This run uses the IHP SG13G2 PDK with a modified .lib file. The gates' delay, capacitance and power values were changed, so the results differ from those of the original IHP SG13G2. The other PDK files (.lef, .gds, wire RC) are unchanged.

--- src/rtl/mem_bus_arbiter.sv ---
// Arbitrates one synchronous memory port between instruction fetch and load/store.
// LS has priority; a starvation counter forces a fetch grant after MAX_WAIT LS wins.
module mem_bus_arbiter #(
  parameter int ADDR_W   = 32,
  parameter int DATA_W   = 32,
  parameter int MEM_LAT  = 1,
  parameter int MAX_WAIT = 4
) (
  input  logic                clk,
  input  logic                rest,
  input  logic                if_req_i,
  input  logic [ADDR_W-1:0]   if_addr_i,
  output logic                if_gnt_o,
  output logic                if_rvalid_o,
  output logic [DATA_W-1:0]   if_rdata_o,
  input  logic                ls_req_i,
  input  logic                ls_we_i,
  input  logic [DATA_W/8-1:0] ls_be_i,
  input  logic [ADDR_W-1:0]   ls_addr_i,
  input  logic [DATA_W-1:0]   ls_wdata_i,
  output logic                ls_gnt_o,
  output logic                ls_rvalid_o,
  output logic [DATA_W-1:0]   ls_rdata_o,
  output logic                mem_en_o,
  output logic                mem_we_o,
  output logic [DATA_W/8-1:0] mem_be_o,
  output logic [ADDR_W-1:0]   mem_addr_o,
  output logic [DATA_W-1:0]   mem_wdata_o,
  input  logic [DATA_W-1:0]   mem_rdata_i,
  output logic                hold_o
);

  localparam logic [2:0] LAT  = 3'(MEM_LAT);
  localparam logic [3:0] SMAX = 4'(MAX_WAIT);

  typedef enum logic {
    S_IDLE,
    S_WAIT
  } state_t;

  state_t     r_state;
  state_t     w_state_nx;
  logic       r_owner;
  logic       w_owner_nx;
  logic       r_we_q;
  logic       w_we_nx;
  logic [2:0] r_cnt;
  logic [2:0] w_cnt_nx;
  logic [3:0] r_starve;
  logic [3:0] w_starve_nx;

  logic w_done;
  logic w_dec;
  logic w_if_win;
  logic w_ls_win;

  // r_owner: 1 = LS, 0 = IF
  always_ff @(posedge clk) begin
    if (rest) begin
      r_state  <= S_IDLE;
      r_owner  <= 1'b0;
      r_we_q   <= 1'b0;
      r_cnt    <= '0;
      r_starve <= '0;
    end else begin
      r_state  <= w_state_nx;
      r_owner  <= w_owner_nx;
      r_we_q   <= w_we_nx;
      r_cnt    <= w_cnt_nx;
      r_starve <= w_starve_nx;
    end
  end

  assign w_done   = (r_state == S_WAIT) && (r_cnt == LAT);
  assign w_dec    = (r_state == S_IDLE) || w_done;
  assign w_if_win = if_req_i && (!ls_req_i || (r_starve == SMAX));
  assign w_ls_win = ls_req_i && !w_if_win;

  always_comb begin
    w_state_nx  = r_state;
    w_owner_nx  = r_owner;
    w_we_nx     = r_we_q;
    w_cnt_nx    = r_cnt;
    w_starve_nx = r_starve;
    if_gnt_o    = 1'b0;
    ls_gnt_o    = 1'b0;
    if_rvalid_o = 1'b0;
    ls_rvalid_o = 1'b0;
    if_rdata_o  = '0;
    ls_rdata_o  = '0;
    mem_en_o    = 1'b0;
    mem_we_o    = 1'b0;
    mem_be_o    = '0;
    mem_addr_o  = '0;
    mem_wdata_o = '0;
    hold_o      = 1'b0;
    if (!rest) begin
      if (w_done) begin
        if (r_owner) begin
          ls_rvalid_o = 1'b1;
          ls_rdata_o  = r_we_q ? '0 : mem_rdata_i;
        end else begin
          if_rvalid_o = 1'b1;
          if_rdata_o  = r_we_q ? '0 : mem_rdata_i;
        end
      end
      if (w_dec && (w_if_win || w_ls_win)) begin
        mem_en_o   = 1'b1;
        w_state_nx = S_WAIT;
        w_cnt_nx   = 3'd1;
        w_owner_nx = w_ls_win;
        if (w_ls_win) begin
          ls_gnt_o    = 1'b1;
          mem_we_o    = ls_we_i;
          mem_be_o    = ls_be_i;
          mem_addr_o  = ls_addr_i;
          mem_wdata_o = ls_wdata_i;
        end else begin
          if_gnt_o   = 1'b1;
          mem_addr_o = if_addr_i;
        end
        w_we_nx = mem_we_o;
      end else if (w_done) begin
        w_state_nx = S_IDLE;
      end else if (r_state == S_WAIT) begin
        w_cnt_nx = r_cnt + 3'd1;
      end
      if (w_dec) begin
        if (if_req_i && w_ls_win)
          w_starve_nx = (r_starve == SMAX) ? SMAX : r_starve + 4'd1;
        else
          w_starve_nx = '0;
      end
      hold_o = (ls_req_i && !ls_gnt_o)
             || ((r_state == S_WAIT) && r_owner && !ls_rvalid_o);
    end
  end

endmodule

--- config.mk ---
export PLATFORM = ihp-sg13g2
export DESIGN_NAME = mem_bus_arbiter
export DESIGN_NICKNAME = d
export VERILOG_FILES = /design/src/rtl/mem_bus_arbiter.sv
export SDC_FILE = /design/constraint.sdc
export NUM_CORES = 1
export LEC_CHECK = 0
export BUFFER_PORTS_ARGS = -buffer_cell sg13g2_buf_2
export CELL_PAD_IN_SITES_DETAIL_PLACEMENT = 0
export CELL_PAD_IN_SITES_GLOBAL_PLACEMENT = 1
export CORE_MARGIN = 17
export CORE_UTILIZATION = 21
export CTS_BUF_LIST = sg13g2_buf_8 sg13g2_buf_16
export DETAILED_ROUTE_END_ITERATION = 8
export LIB_FILES = /design/modified/sg13g2_stdcell_typ_1p20V_25C.lib
export PLACE_DENSITY = 0.87
export SLEW_MARGIN = 20
export SYNTH_ARGS = -nofsm -noshare
export SYNTH_HDL_FRONTEND = slang
export SYNTH_SLANG_ARGS = --single-unit
--- constraint.sdc ---
create_clock -name clk -period 0.8 [get_ports clk]
set_input_delay 0.12 -clock clk [delete_from_list [all_inputs] [get_ports clk]]
set_output_delay 0.12 -clock clk [all_outputs]
set_load 0.01 [all_outputs]
--- ihp-sg13g2_excerpts/config.mk ---
# From ihp-sg13g2/config.mk (excerpt)
# A value set with ?= is a default, which the design's own settings replace.
export DONT_USE_CELLS += \
sg13g2_lgcp_1 \
sg13g2_sighold \
sg13g2_slgcp_1 \
sg13g2_dfrbp_2
export MIN_ROUTING_LAYER    ?= Metal2
export MAX_ROUTING_LAYER    ?= Metal5
--- ihp-sg13g2_excerpts/tech.lef ---
# From ihp-sg13g2/lef/sg13g2_tech.lef (excerpt)
LAYER Metal2
  TYPE ROUTING ;
  DIRECTION VERTICAL ;
  PITCH 0.48 ;
  WIDTH 0.20 ;
END Metal2
LAYER Metal3
  TYPE ROUTING ;
  DIRECTION HORIZONTAL ;
  PITCH 0.42 ;
  WIDTH 0.20 ;
END Metal3
LAYER Metal4
  TYPE ROUTING ;
  DIRECTION VERTICAL ;
  PITCH 0.48 ;
  WIDTH 0.20 ;
END Metal4
LAYER Metal5
  TYPE ROUTING ;
  DIRECTION HORIZONTAL ;
  PITCH 0.42 ;
  WIDTH 0.20 ;
END Metal5
# From ihp-sg13g2/lef/sg13g2_stdcell.lef (excerpt)
SITE CoreSite
  CLASS CORE ;
  SIZE 0.48 BY 3.78 ;
END CoreSite
--- ihp-sg13g2_excerpts/setRC.tcl ---
# From ihp-sg13g2/setRC.tcl (excerpt)
# Resistance in kohm and capacitance in pF, per um of wire. Final timing uses extracted values instead.
set_layer_rc -layer Metal2 -resistance 2.53519E-03 -capacitance 1.69121E-04
set_layer_rc -layer Metal3 -resistance 1.54329E-03 -capacitance 1.82832E-04
set_layer_rc -layer Metal4 -resistance 6.31424E-04 -capacitance 1.66454E-04
set_layer_rc -layer Metal5 -resistance 6.84051E-04 -capacitance 8.57431E-05
set_wire_rc -signal -resistance 2.07259E-03 -capacitance 1.73072E-04
set_wire_rc -clock -resistance 2.48603E-03 -capacitance 1.44812E-04
--- ihp-sg13g2_excerpts/modified/cells.lib ---
/* Modified .lib (not the original IHP SG13G2 values) */
/* Excerpt of the modified library that the flow read. Cells: for some kinds of gate, the type with
   the most total area after synthesis of the first run. It also covers part of the worst setup path
   after synthesis of the first run. Delay tables are given for some arcs of that path, cut to the
   rows and columns near its slews and loads. Further tables are examples, with their first few
   index points only. Other cells, attributes and tables are omitted. */
/* /design/modified/sg13g2_stdcell_typ_1p20V_25C.lib (modified) */
library (sg13g2_stdcell_typ_1p20V_25C) {
  delay_model : table_lookup;
  capacitive_load_unit (1,pf);
  leakage_power_unit : "1pW";
  time_unit : "1ns";
  voltage_unit : "1V";
  nom_voltage : 1.2;
  power_lut_template (POWER_7x7ds1) {
    variable_1 : input_transition_time;
    variable_2 : total_output_net_capacitance;
  }
  lu_table_template (TIMING_DELAY_7x7ds1) {
    variable_1 : input_net_transition;
    variable_2 : total_output_net_capacitance;
  }
  power_lut_template (passive_POWER_7x1ds1) {
    variable_1 : input_transition_time;
  }
  cell (sg13g2_a21oi_1) {
    area : 9.072;
    cell_leakage_power : 242.691;
    pin (Y) {
      direction : "output";
      function : "!((A1*A2)+B1)";
      max_capacitance : 0.3;
    }
    pin (A1) {
      direction : "input";
      capacitance : 0.00337559;
    }
    pin (A2) {
      direction : "input";
      capacitance : 0.00341543;
    }
    pin (B1) {
      direction : "input";
      capacitance : 0.00322368;
    }
  }
  cell (sg13g2_a21oi_2) {
    area : 14.5152;
    pin (Y) {
      direction : "output";
      function : "!((A1*A2)+B1)";
      max_capacitance : 0.6;
      timing () {
        related_pin : "A2";
        timing_sense : negative_unate;
        timing_type : combinational;
        cell_fall (TIMING_DELAY_7x7ds1) {
          index_1 ("0.0186, 0.0966");
          index_2 ("0.001, 0.0468");
          values ( \
            "0.0374671, 0.126891", \
            "0.0632045, 0.161287" \
          );
        }
      }
    }
    pin (A1) {
      direction : "input";
      capacitance : 0.0065106;
    }
    pin (A2) {
      direction : "input";
      capacitance : 0.00680991;
    }
    pin (B1) {
      direction : "input";
      capacitance : 0.00631692;
    }
  }
  cell (sg13g2_and2_1) {
    area : 9.072;
    cell_leakage_power : 211.919;
    pin (X) {
      direction : "output";
      function : "(A*B)";
      max_capacitance : 0.3;
      timing () {
        related_pin : "B";
        timing_sense : positive_unate;
        timing_type : combinational;
        cell_rise (TIMING_DELAY_7x7ds1) {
          index_1 ("0.0186, 0.0966");
          index_2 ("0.001, 0.0234, 0.039");
          values ( \
            "0.0411014, 0.0810301, 0.106312", \
            "0.0590336, 0.0994201, 0.124735" \
          );
        }
      }
    }
    pin (A) {
      direction : "input";
      capacitance : 0.00333075;
    }
    pin (B) {
      direction : "input";
      capacitance : 0.00332232;
    }
  }
  cell (sg13g2_buf_1) {
    area : 7.2576;
    cell_leakage_power : 115.833;
    pin (X) {
      direction : "output";
      function : "A";
      max_capacitance : 0.3;
    }
    pin (A) {
      direction : "input";
      capacitance : 0.00298767;
    }
  }
  cell (sg13g2_buf_8) {
    area : 23.5872;
    pin (X) {
      direction : "output";
      function : "A";
      max_capacitance : 2.4;
      timing () {
        related_pin : "A";
        timing_sense : positive_unate;
        timing_type : combinational;
        cell_rise (TIMING_DELAY_7x7ds1) {
          index_1 ("0.0186, 0.0966, 0.174, 0.3294");
          index_2 ("0.001, 0.1872");
          values ( \
            "0.0413441, 0.0952461", \
            "0.0693221, 0.124094", \
            "0.0875242, 0.143749", \
            "0.113845, 0.173372" \
          );
        }
      }
    }
    pin (A) {
      direction : "input";
      capacitance : 0.0113068;
    }
  }
  cell (sg13g2_dfrbpq_1) {
    area : 48.9888;
    cell_leakage_power : 566.673;
    pin (Q) {
      direction : "output";
      function : "IQ";
      max_capacitance : 0.3;
      timing () {
        related_pin : "CLK";
        timing_sense : non_unate;
        timing_type : rising_edge;
        cell_fall (TIMING_DELAY_7x7ds1) {
          index_1 ("0.0186, 0.0966");
          index_2 ("0.0234, 0.039, 0.0648");
          values ( \
            "0.102468, 0.119428, 0.147421", \
            "0.120958, 0.137985, 0.165963" \
          );
        }
      }
    }
    pin (CLK) {
      direction : "input";
      capacitance : 0.0034621;
      internal_power () {
        rise_power (passive_POWER_7x1ds1) {
          index_1 ("0.0186, 0.0966");
          values ( \
            "0.0157969, 0.0152445" \
          );
        }
      }
    }
    pin (D) {
      direction : "input";
      capacitance : 0.00177452;
    }
    pin (RESET_B) {
      direction : "input";
      capacitance : 0.00635832;
    }
    ff (IQ,IQN) {
      clear : "RESET_B'";
      clocked_on : "CLK";
      next_state : "D";
    }
  }
  cell (sg13g2_inv_1) {
    area : 5.4432;
    cell_leakage_power : 78.124;
    pin (Y) {
      direction : "output";
      function : "!(A)";
      max_capacitance : 0.3;
      timing () {
        related_pin : "A";
        timing_sense : negative_unate;
        timing_type : combinational;
        cell_rise (TIMING_DELAY_7x7ds1) {
          index_1 ("0.0186, 0.0966, 0.174");
          index_2 ("0.001, 0.0234, 0.039");
          values ( \
            "0.0168631, 0.0696155, 0.105072", \
            "0.0326634, 0.104451, 0.14132", \
            "0.0405566, 0.132045, 0.173214" \
          );
        }
      }
    }
    pin (A) {
      direction : "input";
      capacitance : 0.00372769;
    }
  }
  cell (sg13g2_mux2_1) {
    area : 18.144;
    cell_leakage_power : 509.922;
    pin (X) {
      direction : "output";
      function : "(!S*A0)+(S*A1)";
      max_capacitance : 0.3;
      timing () {
        related_pin : "A0";
        timing_sense : positive_unate;
        timing_type : combinational;
        cell_rise (TIMING_DELAY_7x7ds1) {
          index_1 ("0.0186, 0.0966");
          index_2 ("0.001, 0.0234, 0.039");
          values ( \
            "0.074652, 0.141382, 0.183326", \
            "0.108209, 0.175254, 0.217289" \
          );
        }
      }
    }
    pin (A0) {
      direction : "input";
      capacitance : 0.00325324;
    }
    pin (A1) {
      direction : "input";
      capacitance : 0.00337499;
    }
    pin (S) {
      direction : "input";
      capacitance : 0.00590886;
    }
  }
  cell (sg13g2_nand3_1) {
    area : 9.072;
    cell_leakage_power : 96.7751;
    pin (Y) {
      direction : "output";
      function : "!(A*B*C)";
      max_capacitance : 0.3;
      timing () {
        related_pin : "A";
        timing_sense : negative_unate;
        timing_type : combinational;
        cell_rise (TIMING_DELAY_7x7ds1) {
          index_1 ("0.0186, 0.0966, 0.174");
          index_2 ("0.001, 0.0234, 0.039");
          values ( \
            "0.017933, 0.062571, 0.0928382", \
            "0.0345059, 0.0926576, 0.123898", \
            "0.0427297, 0.116566, 0.151406" \
          );
        }
      }
      internal_power () {
        related_pin : "C";
        rise_power (POWER_7x7ds1) {
          index_1 ("0.0186, 0.0966");
          index_2 ("0.001, 0.0234, 0.039");
          values ( \
            "0.00253792, 0.00255079, 0.00250804", \
            "0.00230882, 0.00243565, 0.00242939" \
          );
        }
      }
    }
    pin (A) {
      direction : "input";
      capacitance : 0.00267819;
    }
    pin (B) {
      direction : "input";
      capacitance : 0.00279883;
    }
    pin (C) {
      direction : "input";
      capacitance : 0.00277063;
    }
  }
  cell (sg13g2_nor2_1) {
    area : 7.2576;
    cell_leakage_power : 84.582;
    pin (Y) {
      direction : "output";
      function : "!(A+B)";
      max_capacitance : 0.3;
      internal_power () {
        related_pin : "B";
        rise_power (POWER_7x7ds1) {
          index_1 ("0.0186, 0.0966");
          index_2 ("0.001, 0.0234");
          values ( \
            "0.00225438, 0.00267604", \
            "0.00217019, 0.00242041" \
          );
        }
      }
    }
    pin (A) {
      direction : "input";
      capacitance : 0.0040137;
    }
    pin (B) {
      direction : "input";
      capacitance : 0.00385316;
    }
  }
  cell (sg13g2_nor2_2) {
    area : 10.8864;
    pin (Y) {
      direction : "output";
      function : "!(A+B)";
      max_capacitance : 0.3;
      timing () {
        related_pin : "A";
        timing_sense : negative_unate;
        timing_type : combinational;
        cell_rise (TIMING_DELAY_7x7ds1) {
          index_1 ("0.0186, 0.0966, 0.174");
          index_2 ("0.001, 0.0234");
          values ( \
            "0.0232428, 0.0626598", \
            "0.0370096, 0.0807698", \
            "0.0440083, 0.0948307" \
          );
        }
      }
    }
    pin (A) {
      direction : "input";
      capacitance : 0.00766038;
    }
    pin (B) {
      direction : "input";
      capacitance : 0.0073977;
    }
  }
  cell (sg13g2_nor4_2) {
    area : 21.7728;
    pin (Y) {
      direction : "output";
      function : "!(A+B+C+D)";
      max_capacitance : 0.6;
      timing () {
        related_pin : "C";
        timing_sense : negative_unate;
        timing_type : combinational;
        cell_rise (TIMING_DELAY_7x7ds1) {
          index_1 ("0.0966, 0.174");
          index_2 ("0.001, 0.0468");
          values ( \
            "0.0679474, 0.231651", \
            "0.0773372, 0.245981" \
          );
        }
      }
    }
    pin (A) {
      direction : "input";
      capacitance : 0.00760172;
    }
    pin (B) {
      direction : "input";
      capacitance : 0.00754665;
    }
    pin (C) {
      direction : "input";
      capacitance : 0.00748712;
    }
    pin (D) {
      direction : "input";
      capacitance : 0.00730484;
    }
  }
  cell (sg13g2_o21ai_1) {
    area : 9.072;
    cell_leakage_power : 148.169;
    pin (Y) {
      direction : "output";
      function : "!((A1+A2)*B1)";
      max_capacitance : 0.3;
      timing () {
        related_pin : "A1";
        timing_sense : negative_unate;
        timing_type : combinational;
        cell_rise (TIMING_DELAY_7x7ds1) {
          index_1 ("0.0186, 0.0966");
          index_2 ("0.001, 0.0234");
          values ( \
            "0.0461206, 0.154303", \
            "0.0657903, 0.176662" \
          );
        }
      }
    }
    pin (A1) {
      direction : "input";
      capacitance : 0.00337155;
    }
    pin (A2) {
      direction : "input";
      capacitance : 0.0033406;
    }
    pin (B1) {
      direction : "input";
      capacitance : 0.00320963;
    }
  }
  cell (sg13g2_or4_1) {
    area : 14.5152;
    cell_leakage_power : 145.208;
    pin (X) {
      direction : "output";
      function : "(A+B+C+D)";
      max_capacitance : 0.3;
      timing () {
        related_pin : "A";
        timing_sense : positive_unate;
        timing_type : combinational;
        cell_rise (TIMING_DELAY_7x7ds1) {
          index_1 ("0.0186, 0.0966");
          index_2 ("0.001, 0.0234");
          values ( \
            "0.0425565, 0.0864303", \
            "0.0696969, 0.113474" \
          );
        }
      }
    }
    pin (A) {
      direction : "input";
      capacitance : 0.00351948;
    }
    pin (B) {
      direction : "input";
      capacitance : 0.00339612;
    }
    pin (C) {
      direction : "input";
      capacitance : 0.00335157;
    }
    pin (D) {
      direction : "input";
      capacitance : 0.00323991;
    }
  }
  cell (sg13g2_tiehi) {
    area : 7.2576;
    cell_leakage_power : 78.3892;
    pin (L_HI) {
      direction : "output";
      function : "1";
    }
  }
}
(results with the modified .lib)
# [The excerpt's cells in the synthesized netlist of the first run]
[synth_cells_by_type] lib_cell="nand3_1" n=70 total_area_um2=635.0
[synth_cells_by_type] lib_cell="nor2_1" n=71 total_area_um2=515.3
[synth_cells_by_type] lib_cell="dfrbpq_1" n=10 total_area_um2=489.9
[synth_cells_by_type] lib_cell="a21oi_1" n=39 total_area_um2=353.8
[synth_cells_by_type] lib_cell="and2_1" n=38 total_area_um2=344.7
[synth_cells_by_type] lib_cell="buf_1" n=22 total_area_um2=159.7
[synth_cells_by_type] lib_cell="o21ai_1" n=7 total_area_um2=63.5
[synth_cells_by_type] lib_cell="buf_8" n=2 total_area_um2=47.2
[synth_cells_by_type] lib_cell="inv_1" n=7 total_area_um2=38.1
[synth_cells_by_type] lib_cell="nor4_2" n=1 total_area_um2=21.8
[synth_cells_by_type] lib_cell="mux2_1" n=1 total_area_um2=18.1
[synth_cells_by_type] lib_cell="a21oi_2" n=1 total_area_um2=14.5
[synth_cells_by_type] lib_cell="or4_1" n=1 total_area_um2=14.5
[synth_cells_by_type] lib_cell="nor2_2" n=1 total_area_um2=10.9
[synth_cells_by_type] lib_cell="tiehi" n=1 total_area_um2=7.3
[synth_cells_by_type] lib_cell="types not in the excerpt (14)" n=69 total_area_um2=664.0
[synth_cells_by_type] lib_cell="total" n=341 total_area_um2=3398.3

# [Slew, load and delay along the worst setup path after synthesis of the first run]
# Ideal clock, no wire load.
[synth_path_start] kind="register to output" launch_clk_at_ns=0.0000
[synth_arcs] lib_cell="dfrbpq_1" arc="CLK -> Q" edge_in_out="rise -> fall" input_transition_ns=0.0000 output_load_pF=0.0245 arc_delay_ns=0.0993 t_out_ns=0.0993
[synth_arcs] lib_cell="nor2_2" arc="A -> Y" edge_in_out="fall -> rise" input_transition_ns=0.0402 output_load_pF=0.0109 arc_delay_ns=0.0449 t_out_ns=0.1442
[synth_arcs] lib_cell="a21oi_2" arc="A2 -> Y" edge_in_out="rise -> fall" input_transition_ns=0.0383 output_load_pF=0.0350 arc_delay_ns=0.1121 t_out_ns=0.2563
[synth_arcs] lib_cell="nor4_2" arc="C -> Y" edge_in_out="fall -> rise" input_transition_ns=0.1102 output_load_pF=0.0185 arc_delay_ns=0.1326 t_out_ns=0.3889
[synth_arcs] lib_cell="buf_8" arc="A -> X" edge_in_out="rise -> rise" input_transition_ns=0.1295 output_load_pF=0.0408 arc_delay_ns=0.0889 t_out_ns=0.4777
[synth_arcs] lib_cell="buf_8" arc="A -> X" edge_in_out="rise -> rise" input_transition_ns=0.0283 output_load_pF=0.0405 arc_delay_ns=0.0563 t_out_ns=0.5340
[synth_arcs] lib_cell="and2_1" arc="B -> X" edge_in_out="rise -> rise" input_transition_ns=0.0251 output_load_pF=0.0100 arc_delay_ns=0.0586 t_out_ns=0.5927
[synth_path_end] arrival_ns=0.5927 required_time_ns=0.6800 path_slack_ns=0.0873

(results with the modified .lib)
==> impl_metrics.toml, run 1 <==
[logic_synthesis]
ys_top_cells_by_area = "nand3_1 19%, nor2_1 15%, dfrbpq_1 14%, a21oi_1 10%, and2_1 10%"
synthDistinctLibCells = 29
synth_largest_area_cell = "nand3_1"
syn_area_per_cell_um2 = 9.97
synth-seq-cells = 10
synth-seq-area-share = 0.144
yosys_warnings = 1
synth_top_flop_cell = "dfrbpq_1"
synth_cells = 341
yosysTopAreaCellShare = 0.187
syn_area_um2 = 3400

[cells_and_area]
final_cell_mix = "282 x buf_2, 70 x nand3_1, 57 x nor2_2"
regArea_um2 = 501
final_common_cell = "buf_2"
syn2layout_area_growth_pct = 126
drive_gt1_frac = 0.621
n_fill_cell = 954
multi_input_comb_area_um2 = 2930
diodes = 0
nNetsFinal = 825

[placement]
dp_worst_setup_slack_ns = 0.00936
dp_hpwl_um = 14600
gp_congestion = 0.611
portBuffers = 275

[setup_path]
cp-end-kind = "primary output"
reg2regPathDepth = 11
worst_setup_path_start_kind = "flip-flop"
path_common_cell = "buf_8"
crit_path_top_delay_cell = "a21o_2"
arrival_ns = 0.73
max_stage_delay_ns = 0.15
crit_chain = "nor2b_2 -> a21o_2 -> buf_8 -> buf_8 -> nand3_1 -> a21oi_1 -> buf_2"
timing.critical_path.buf_inv = 3
critPathRequiredTime_ns = 0.68
critPathKind = "reg -> out"
cp_num_cells = 7
cp_top_family = "compound AO/OA/AOI/OAI gates"
crit_fanout = 8

[min_path]
hp-class = "in -> reg"
min_path_cells = 2

[pwr]
pwr_density_cell_nw_per_um2 = 395
leakage_nw = 762
max-vdd-ir-drop_mv = 7.29

[sta]
drv_fanout = 0
slew_headroom = 0.928
finalHoldViolCount = 0
tightest_slew_ns = 0.182
post-route-min-period_ns = 0.847
final.period_utilization = 1.06
finalSetupViolCount = 100
finalWorstSetupSlack_ns = -0.0473
setup_tns_ns = -2.56
finalMaxSlewViolations = 0
rsz0062_at_grt = "yes"
skew_ns = 0.000107
fmax_mhz = 1180

[status]
outcome = "finished with violations"
failed_checks = "negative setup slack"

[route]
wl_metal2_um = 9490
wire_per_inst_um = 26.5
drt_iter0_drc = 198
dr.pass1.iters = 4
metal3_wirelength_um = 8280
ant_nets = 0
route.metal4.wl_um = 420
drc_errors = 0
via_count = 3569
via_per_inst = 5.20
wl_um = 18200

[clocking]
cts_num_sinks = 10
cts.hold.buffers_added = 0
path_clk_slew_ns = 0.02
cts_max_level = 1
cts_tree = "built"
cts-root-buf = "buf_8"
numCtsBuffers = 3
clk_latency_ns = 0.09
cts_buffer_depth = 2

[floorplanning]
start_util = 0.215
taps = 0
fp.dieArea_um2 = 26000
num_rows = 33
coreArea_um2 = 15800
chipHeight_um = 161
die_x_um = 161
boundaryPins = 276

[grt]
grt_max_degree = 9
overflow = 0
grt.total_usage = 0.0802
grt_pass1_vias = 3434
grt_pass1_wl_um = 24200
antenna_found_initial = 0

[job]
drv_cap = 0
[routing by layer]
metal / vias up / global-route usage / part of all wire
Metal1: 1828 / - / -
Metal2: 1636 / 0.192 / 0.52
Metal3: 105 / 0.134 / 0.46
Metal4: 0 / 0.00139 / 0.023
Metal5: - / 0 / 0
[worst register-to-register path, stage delays in order (launching register included)]
cell	delay (ns)
dfrbpq_2	0.09
nand2b_1	0.07
buf_1	0.05
buf_1	0.05
buf_1	0.05
buf_1	0.05
buf_1	0.04
buf_1	0.05
buf_1	0.05
o21ai_1	0.06
a22oi_1	0.08
nor2_1	0.04
[cell type report]
class | count | area share
inverter | 7 | 0.00732
sequential | 10 | 0.0651
timing repair buffer | 367 | 0.527
tie | 10 | 0.00944
multi-input combinational | 289 | 0.381
clock buffer | 3 | 0.00920
[synth_stat cells, types with 2 or more instances]
cell and instances:
a21oi_1 39, a22oi_1 2, and2_1 38, buf_1 22
buf_2 7, buf_4 3, buf_8 2, dfrbpq_1 10
inv_1 7, nand2_1 6, nand2b_1 36, nand3_1 70
nand4_1 3, nor2_1 71, nor2b_1 3, nor3_1 2
nor4_1 2, o21ai_1 7
[through the flow]
step	power [W]	area, um2	hold slack, ns	cells	utilization
floorplan	0.00146	3460	0.174	350	-
global placement	0.00211	6300	0.186	661	0.399
detailed placement	0.00213	6300	0.192	661	0.399
CTS	0.00285	6910	0.155	683	0.437
global route	0.00315	7690	0.164	686	0.486
finish	0.00304	7690	0.162	686	0.486
[final timing paths]
| kind | startpoint | end | slack [ns] |
|---|---|---|---|
| setup / recovery | r_starve[2]$_SDFFE_PP0P_ | mem_addr_o[18] | -0.05 |
| hold / removal | rest | r_cnt[0]$_SDFFE_PP0P_ | 0.16 |
| setup reg to reg | r_cnt[1]$_SDFFE_PP0P_ | r_cnt[1]$_SDFFE_PP0P_ | 0.07 |
| hold reg to reg | r_starve[1]$_SDFFE_PP0P_ | r_starve[1]$_SDFFE_PP0P_ | 0.19 |
[sequential cells by signal, indices dropped and copies added (netlist names)]
name and count:
r_we_q 1, r_owner 1, r_starve 4, r_cnt 3, r_state 1
[repair_timing]
item | 4_1_cts | 5_1_grt
setup buffers | 19 | 10
endpoints found under the hold margin | 0 | 0
gates resized for setup | 60 | 123
setup endpoints to repair | 125 | 127
pin swaps | 64 | 56
[power by group]
part           internal [W]  switching, W
registers          0.000998     0.0000139
clock network      0.000409      0.000147
logic              0.000894      0.000578
total               0.00230      0.000738
[cell families after synthesis]
family	count (synthesis)	share of synthesized area
AO/OA/AOI/OAI	50	0.138
buffers and inverters	41	0.104
flip-flops	10	0.144
multiplexers	1	0.00534
other	1	0.00214
AND/OR/NAND/NOR	238	0.607
Note: power is estimated with default switching activity, not from simulation.
==> inputs of run 2 (changes only) <==
--- a/config.mk
+++ b/config.mk
@@ -7,2 +7,3 @@
 export LEC_CHECK = 0
+export ABC_AREA = 1
 export BUFFER_PORTS_ARGS = -buffer_cell sg13g2_buf_2
@@ -11,3 +12,3 @@
 export CORE_MARGIN = 17
-export CORE_UTILIZATION = 21
+export CORE_UTILIZATION = 20
 export CTS_BUF_LIST = sg13g2_buf_8 sg13g2_buf_16
@@ -15,3 +16,3 @@
 export LIB_FILES = /design/modified/sg13g2_stdcell_typ_1p20V_25C.lib
-export PLACE_DENSITY = 0.87
+export PLACE_DENSITY = 0.9
 export SLEW_MARGIN = 20
--- a/constraint.sdc
+++ b/constraint.sdc
@@ -3,2 +3,2 @@
 set_output_delay 0.12 -clock clk [all_outputs]
-set_load 0.01 [all_outputs]
+set_load 0.02 [all_outputs]
(results with the modified .lib)
==> run 2 against run 1 <==
Net effect:
- the flow still finishes with violations (negative setup slack)
- clock power increased by 3%
- utilization up 3.2 points
- wire length decreased by 4.7%
- hold slack worse by 0.0046 ns
- critical path depth up 4
- global-route usage is essentially flat
- critical endpoint is now mem_addr_o[25]
- largest cell class unchanged
==> impl_metrics.toml, run 2 <==
[logic_synthesis]
ys_top_cells_by_area = "nand2_1 26%, nor3_1 21%, dfrbpq_1 16%, and2_1 11%, inv_1 7.3%"
yosys-top-cells-count = "110 x nand2_1, 70 x nor3_1, 41 x inv_1, 36 x and2_1, 17 x nor2_1"
synthDistinctLibCells = 18
syn_area_um2 = 3060
yosysTopAreaCellShare = 0.261
synth-seq-area-share = 0.160
synth_top_flop_cell = "dfrbpq_1"
synth.most_common_cell = "nand2_1"
yosys_warnings = 1
synth_cells = 335
syn_area_per_cell_um2 = 9.14
synth-seq-cells = 10
synth_largest_area_cell = "nand2_1"

[route]
drt_iter0_drc = 179
via_per_inst = 4.73
drc_errors = 0
route.metal4.wl_um = 295
wire_per_inst_um = 25.5
ant_nets = 0
via_count = 3220
metal3_wirelength_um = 8630
dr.pass1.iters = 4
wl_metal2_um = 8410
wl_um = 17300

[grt]
grt_pass1_vias = 3187
grt.total_usage = 0.0800
overflow = 0
antenna_found_initial = 0
grt_max_degree = 9
grt_pass1_wl_um = 22700

[setup_path]
max_stage_delay_ns = 0.12
critPathRequiredTime_ns = 0.68
critPathKind = "reg -> out"
crit_path_top_delay_cell = "o21ai_1"
cp_top_family = "buffers and inverters"
worst_setup_path_start_kind = "flip-flop"
timing.critical_path.buf_inv = 5
cp-end-kind = "primary output"
crit_fanout = 5
crit_chain = "inv_4 -> nor2_2 -> nand2_2 -> o21ai_1 -> nor2_2 -> buf_8 -> buf_16 -> buf_1 -> nand2_1 -> nand2_1 -> buf_2"
arrival_ns = 0.77

[floorplanning]
taps = 0
start_util = 0.205
coreArea_um2 = 14900
num_rows = 32
chipHeight_um = 158
die_x_um = 158
boundaryPins = 276
fp.dieArea_um2 = 24900

[sta]
final.period_utilization = 1.11
rsz0062_at_grt = "yes"
skew_ns = 0.00106
drv_fanout = 0
post-route-min-period_ns = 0.888
fmax_mhz = 1130
finalSetupViolCount = 127
finalWorstSetupSlack_ns = -0.0883
finalMaxSlewViolations = 0
tightest_slew_ns = 0.199
slew_headroom = 0.921
finalHoldViolCount = 0

[clocking]
cts_max_level = 1
path_clk_slew_ns = 0.02
cts_buffer_depth = 2
cts.hold.buffers_added = 0
numCtsBuffers = 3
cts-root-buf = "buf_8"
cts_tree = "built"
cts_num_sinks = 10
clk_latency_ns = 0.10

[cells_and_area]
reg_top3 = "r_starve (4), r_cnt (3)"
largest_register_ffs = 4
nNetsFinal = 820
n_fill_cell = 857
syn2layout_area_growth_pct = 153
post-route-util = 0.518
final_cell_mix = "255 x buf_2, 79 x nand2_1, 60 x nor3_2"
regMostFlops = "r_starve"
multi_input_comb_area_um2 = 2740
drive_gt1_frac = 0.642
regArea_um2 = 494
final_common_cell = "buf_2"
diodes = 0

[status]
failed_checks = "negative setup slack"
outcome = "finished with violations"

[pwr]
pwr_density_cell_nw_per_um2 = 398
leakage_nw = 684
power_w = 0.00308
max-vdd-ir-drop_mv = 13.4

[min_path]
hp-class = "reg -> reg"

[placement]
portBuffers = 275
gp_congestion = 0.648
dp_hpwl_um = 13700

[job]
drv_cap = 0
## run 2: cell count changes after synthesis, sizes merged, moves of 10 or more
cell,change
a21oi,-39
buf,-10
inv,+34
nand2,+106
nand2b,-35
nand3,-66
nor2,-53
nor3,+68
## run 2: cells by family after synthesis
group                     count (synthesis)  share of synthesized area
other                                     1                    0.00237
and+or+nand+nor                         251                      0.672
xor gates and xnor gates                  4                     0.0190
AOI/OAI and AO/OA                         4                     0.0119
buffers and inverters                    65                      0.135
DFF                                      10                      0.160
## run 2: path summary, 6_finish.rpt
path                              end  slack, ns  depth (start not counted)                startpoint
max                    mem_addr_o[25]      -0.09                         11  r_starve[2]$_SDFFE_PP0P_
min             r_cnt[0]$_SDFFE_PP0P_       0.16                          2     r_cnt[0]$_SDFFE_PP0P_
max reg2reg  r_starve[3]$_SDFFE_PP0P_          0                         15  r_starve[2]$_SDFFE_PP0P_
min reg2reg     r_cnt[0]$_SDFFE_PP0P_       0.16                          2     r_cnt[0]$_SDFFE_PP0P_
## run 2: where the power goes
part | switching (W) | internal [W] | total, W
sequential | 0.0000112 | 0.00100 | 0.00101
combinational | 0.000616 | 0.000875 | 0.00149
clock | 0.000162 | 0.000410 | 0.000572
total | 0.000788 | 0.00229 | 0.00308
## run 2: area by class of cell
cell class | instances | share of cell area
flip-flops and latches | 10 | 0.0638
tie cells | 10 | 0.00939
repair buffers | 358 | 0.533
inverters | 41 | 0.0300
multi-input cells | 259 | 0.355
clock buffers | 3 | 0.00915
## run 2: worst reg2reg max path: cells and delay by family, from the launching register on
kind	cells	stage delay, ns
buffers and inverters	10	0.47
and+or+nand+nor	5	0.19
DFF	1	0.10
## run 2: timing repair
action,CTS,global route
resized for setup,96,90
endpoints found under the setup margin,137,137
pin swaps,5,4
setup buffers,7,12
## run 2: per-stage QoR
stage	cells	setup WS, ns	hold WS [ns]	TNS, ns	instance area, um2
finish	681	-0.0883	0.157	-5.32	7730
global route	681	-0.161	0.166	-13.51	7730
CTS	670	-0.0951	0.157	-6.63	6920
detailed placement	660	-0.0275	0.154	-0.257	6120
global placement	660	0.00431	0.150	0	6120
floorplan	344	-0.0106	0.145	-0.317	3130
## run 2: per-layer routing
metal,global-route usage,share of wire
Metal5,0,0
Metal4,0,0.017
Metal2,0.182,0.49
Metal3,0.142,0.50
==> inputs of run 3 (changes only) <==
PLACE_DENSITY = not set   (was 0.9)
PLACE_DENSITY_LB_ADDON = 0.1   (was not set)
REMOVE_ABC_BUFFERS = 1   (was not set)
(results with the modified .lib)
==> run 3 against run 2 <==
Net effect:
- fmax rose by 0.50%
- clock-buffer cell count unchanged
- clock power fell by 2%
- largest cell class unchanged
- highest routed layer is now Metal5
- global-route usage increased by 0.49 points
- critical path depth did not move
- utilization is 2.3 points higher
- sequential power about the same
- hold slack improved by 0.0094 ns
- clock skew is essentially flat
- worst setup slack better by 0.0045 ns
- critical path type unchanged
- via count up 1.6%
- the run still ends with negative setup slack unresolved
==> impl_metrics.toml, run 3 (synthesis results as in run 2) <==
[status]
outcome = "finished with violations"
failed_checks = "negative setup slack"

[route]
wire_per_inst_um = 27.6
wl_um = 18700
drc_errors = 0
drt_iter0_drc = 211
ant_nets = 0
via_count = 3271
via_per_inst = 4.82
dr.pass1.iters = 4

[sta]
drv_fanout = 0
setup_tns_ns = -7.43
tightest_slew_ns = 0.217
finalSetupViolCount = 132
finalMaxSlewViolations = 0
post-route-min-period_ns = 0.884
final.period_utilization = 1.10
skew_ns = 0.00123
finalHoldViolCount = 0
rsz0062_at_grt = "yes"
finalWorstSetupSlack_ns = -0.0839
holdWs_ns = 0.166
fmax_mhz = 1130
slew_headroom = 0.913

[cells_and_area]
largest_register_ffs = 4
n_fill_cell = 871
drive_gt1_frac = 0.655
syn2layout_area_growth_pct = 164
regArea_um2 = 497
final_common_cell = "buf_2"
reg_top3 = "r_starve (4), r_cnt (3)"
diodes = 0
nNetsFinal = 817
final_cell_mix = "248 x buf_2, 88 x nand2_1, 64 x nor3_2"
regMostFlops = "r_starve"
multi_input_comb_area_um2 = 2750

[clocking]
clk_latency_ns = 0.09
cts_tree = "built"
cts_num_sinks = 10
cts.hold.buffers_added = 0
cts-root-buf = "buf_8"
cts_max_level = 1
cts_buffer_depth = 2
numCtsBuffers = 3
path_clk_slew_ns = 0.02

[pwr]
leakage_nw = 661
power_w = 0.00316
pwr_density_cell_nw_per_um2 = 392
max-vdd-ir-drop_mv = 26.6

[placement]
dp_hpwl_um = 15200
portBuffers = 275
gp_congestion = 0.673
dp_worst_setup_slack_ns = -0.0228

[grt]
grt_pass1_wl_um = 23600
grt_pass1_vias = 3247
overflow = 0
grt.total_usage = 0.0849
grt_max_degree = 9
antenna_found_initial = 0

[setup_path]
crit_fanout = 8
cp-end-kind = "primary output"
arrival_ns = 0.76
critPathRequiredTime_ns = 0.68
worst_setup_path_start_kind = "flip-flop"
critPathKind = "reg -> out"

[floorplanning]
die_x_um = 158
fp.dieArea_um2 = 24900
taps = 0
num_rows = 32
start_util = 0.205
coreArea_um2 = 14900
chipHeight_um = 158
boundaryPins = 276

[min_path]
hp-class = "reg -> reg"

[job]
drv_cap = 0
## run 3: metal layers
layer	vias to the layer above	track usage	part of all wire	wire, um
Metal5	-	0	0.0055	103
Metal4	8	0.00294	0.018	332
Metal3	54	0.136	0.42	7850
Metal2	1496	0.209	0.56	10400
Metal1	1713	-	-	-
## run 3: per-stage QoR
stage,instances,util,area (um2)
finish,678,0.541,8070
global route,678,0.541,8070
CTS,674,0.451,6740
detailed placement,661,0.408,6090
global placement,661,0.408,6090
floorplan,320,-,2940
## run 3: area by class of cell
cell class,instances,share of cell area
repair buffers,355,0.551
tie cells,10,0.00899
multi-input cells,259,0.341
flip-flops and latches,10,0.0616
inverters,41,0.0292
clock buffers,3,0.00877
## run 3: where the power goes
part           internal, W  switching, W
logic             0.000956      0.000631
clock network     0.000410      0.000151
registers          0.00100    0.00000771
total              0.00237      0.000790
## run 3: repair_timing
action | 4_1_cts | 5_1_grt
setup endpoints to repair | 130 | 137
gates resized for setup | 66 | 151
pin swaps | 4 | 9
setup buffers | 10 | 9
## run 3: final timing paths
check	start	end	slack, ns	cells past startpoint
worst min-delay path	r_we_q$_SDFFE_PP0P_	r_we_q$_SDFFE_PP0P_	0.17	2
worst max-delay path	r_starve[2]$_SDFFE_PP0P_	mem_addr_o[23]	-0.08	11
worst max register to register	r_state$_SDFFE_PP0P_	r_cnt[1]$_SDFFE_PP0P_	0.18	10
worst min register to register	r_we_q$_SDFFE_PP0P_	r_we_q$_SDFFE_PP0P_	0.17	2
## run 3: critical path, stage by stage (launching register included)
cell and delay (ns):
dfrbpq_2 0.10, inv_4 0.02, nor2_2 0.04, nand2_2 0.04
o21ai_1 0.11, nor2_2 0.04, buf_8 0.07, buf_16 0.06
buf_16 0.05, nand2_1 0.02, nand2_1 0.03, buf_2 0.07
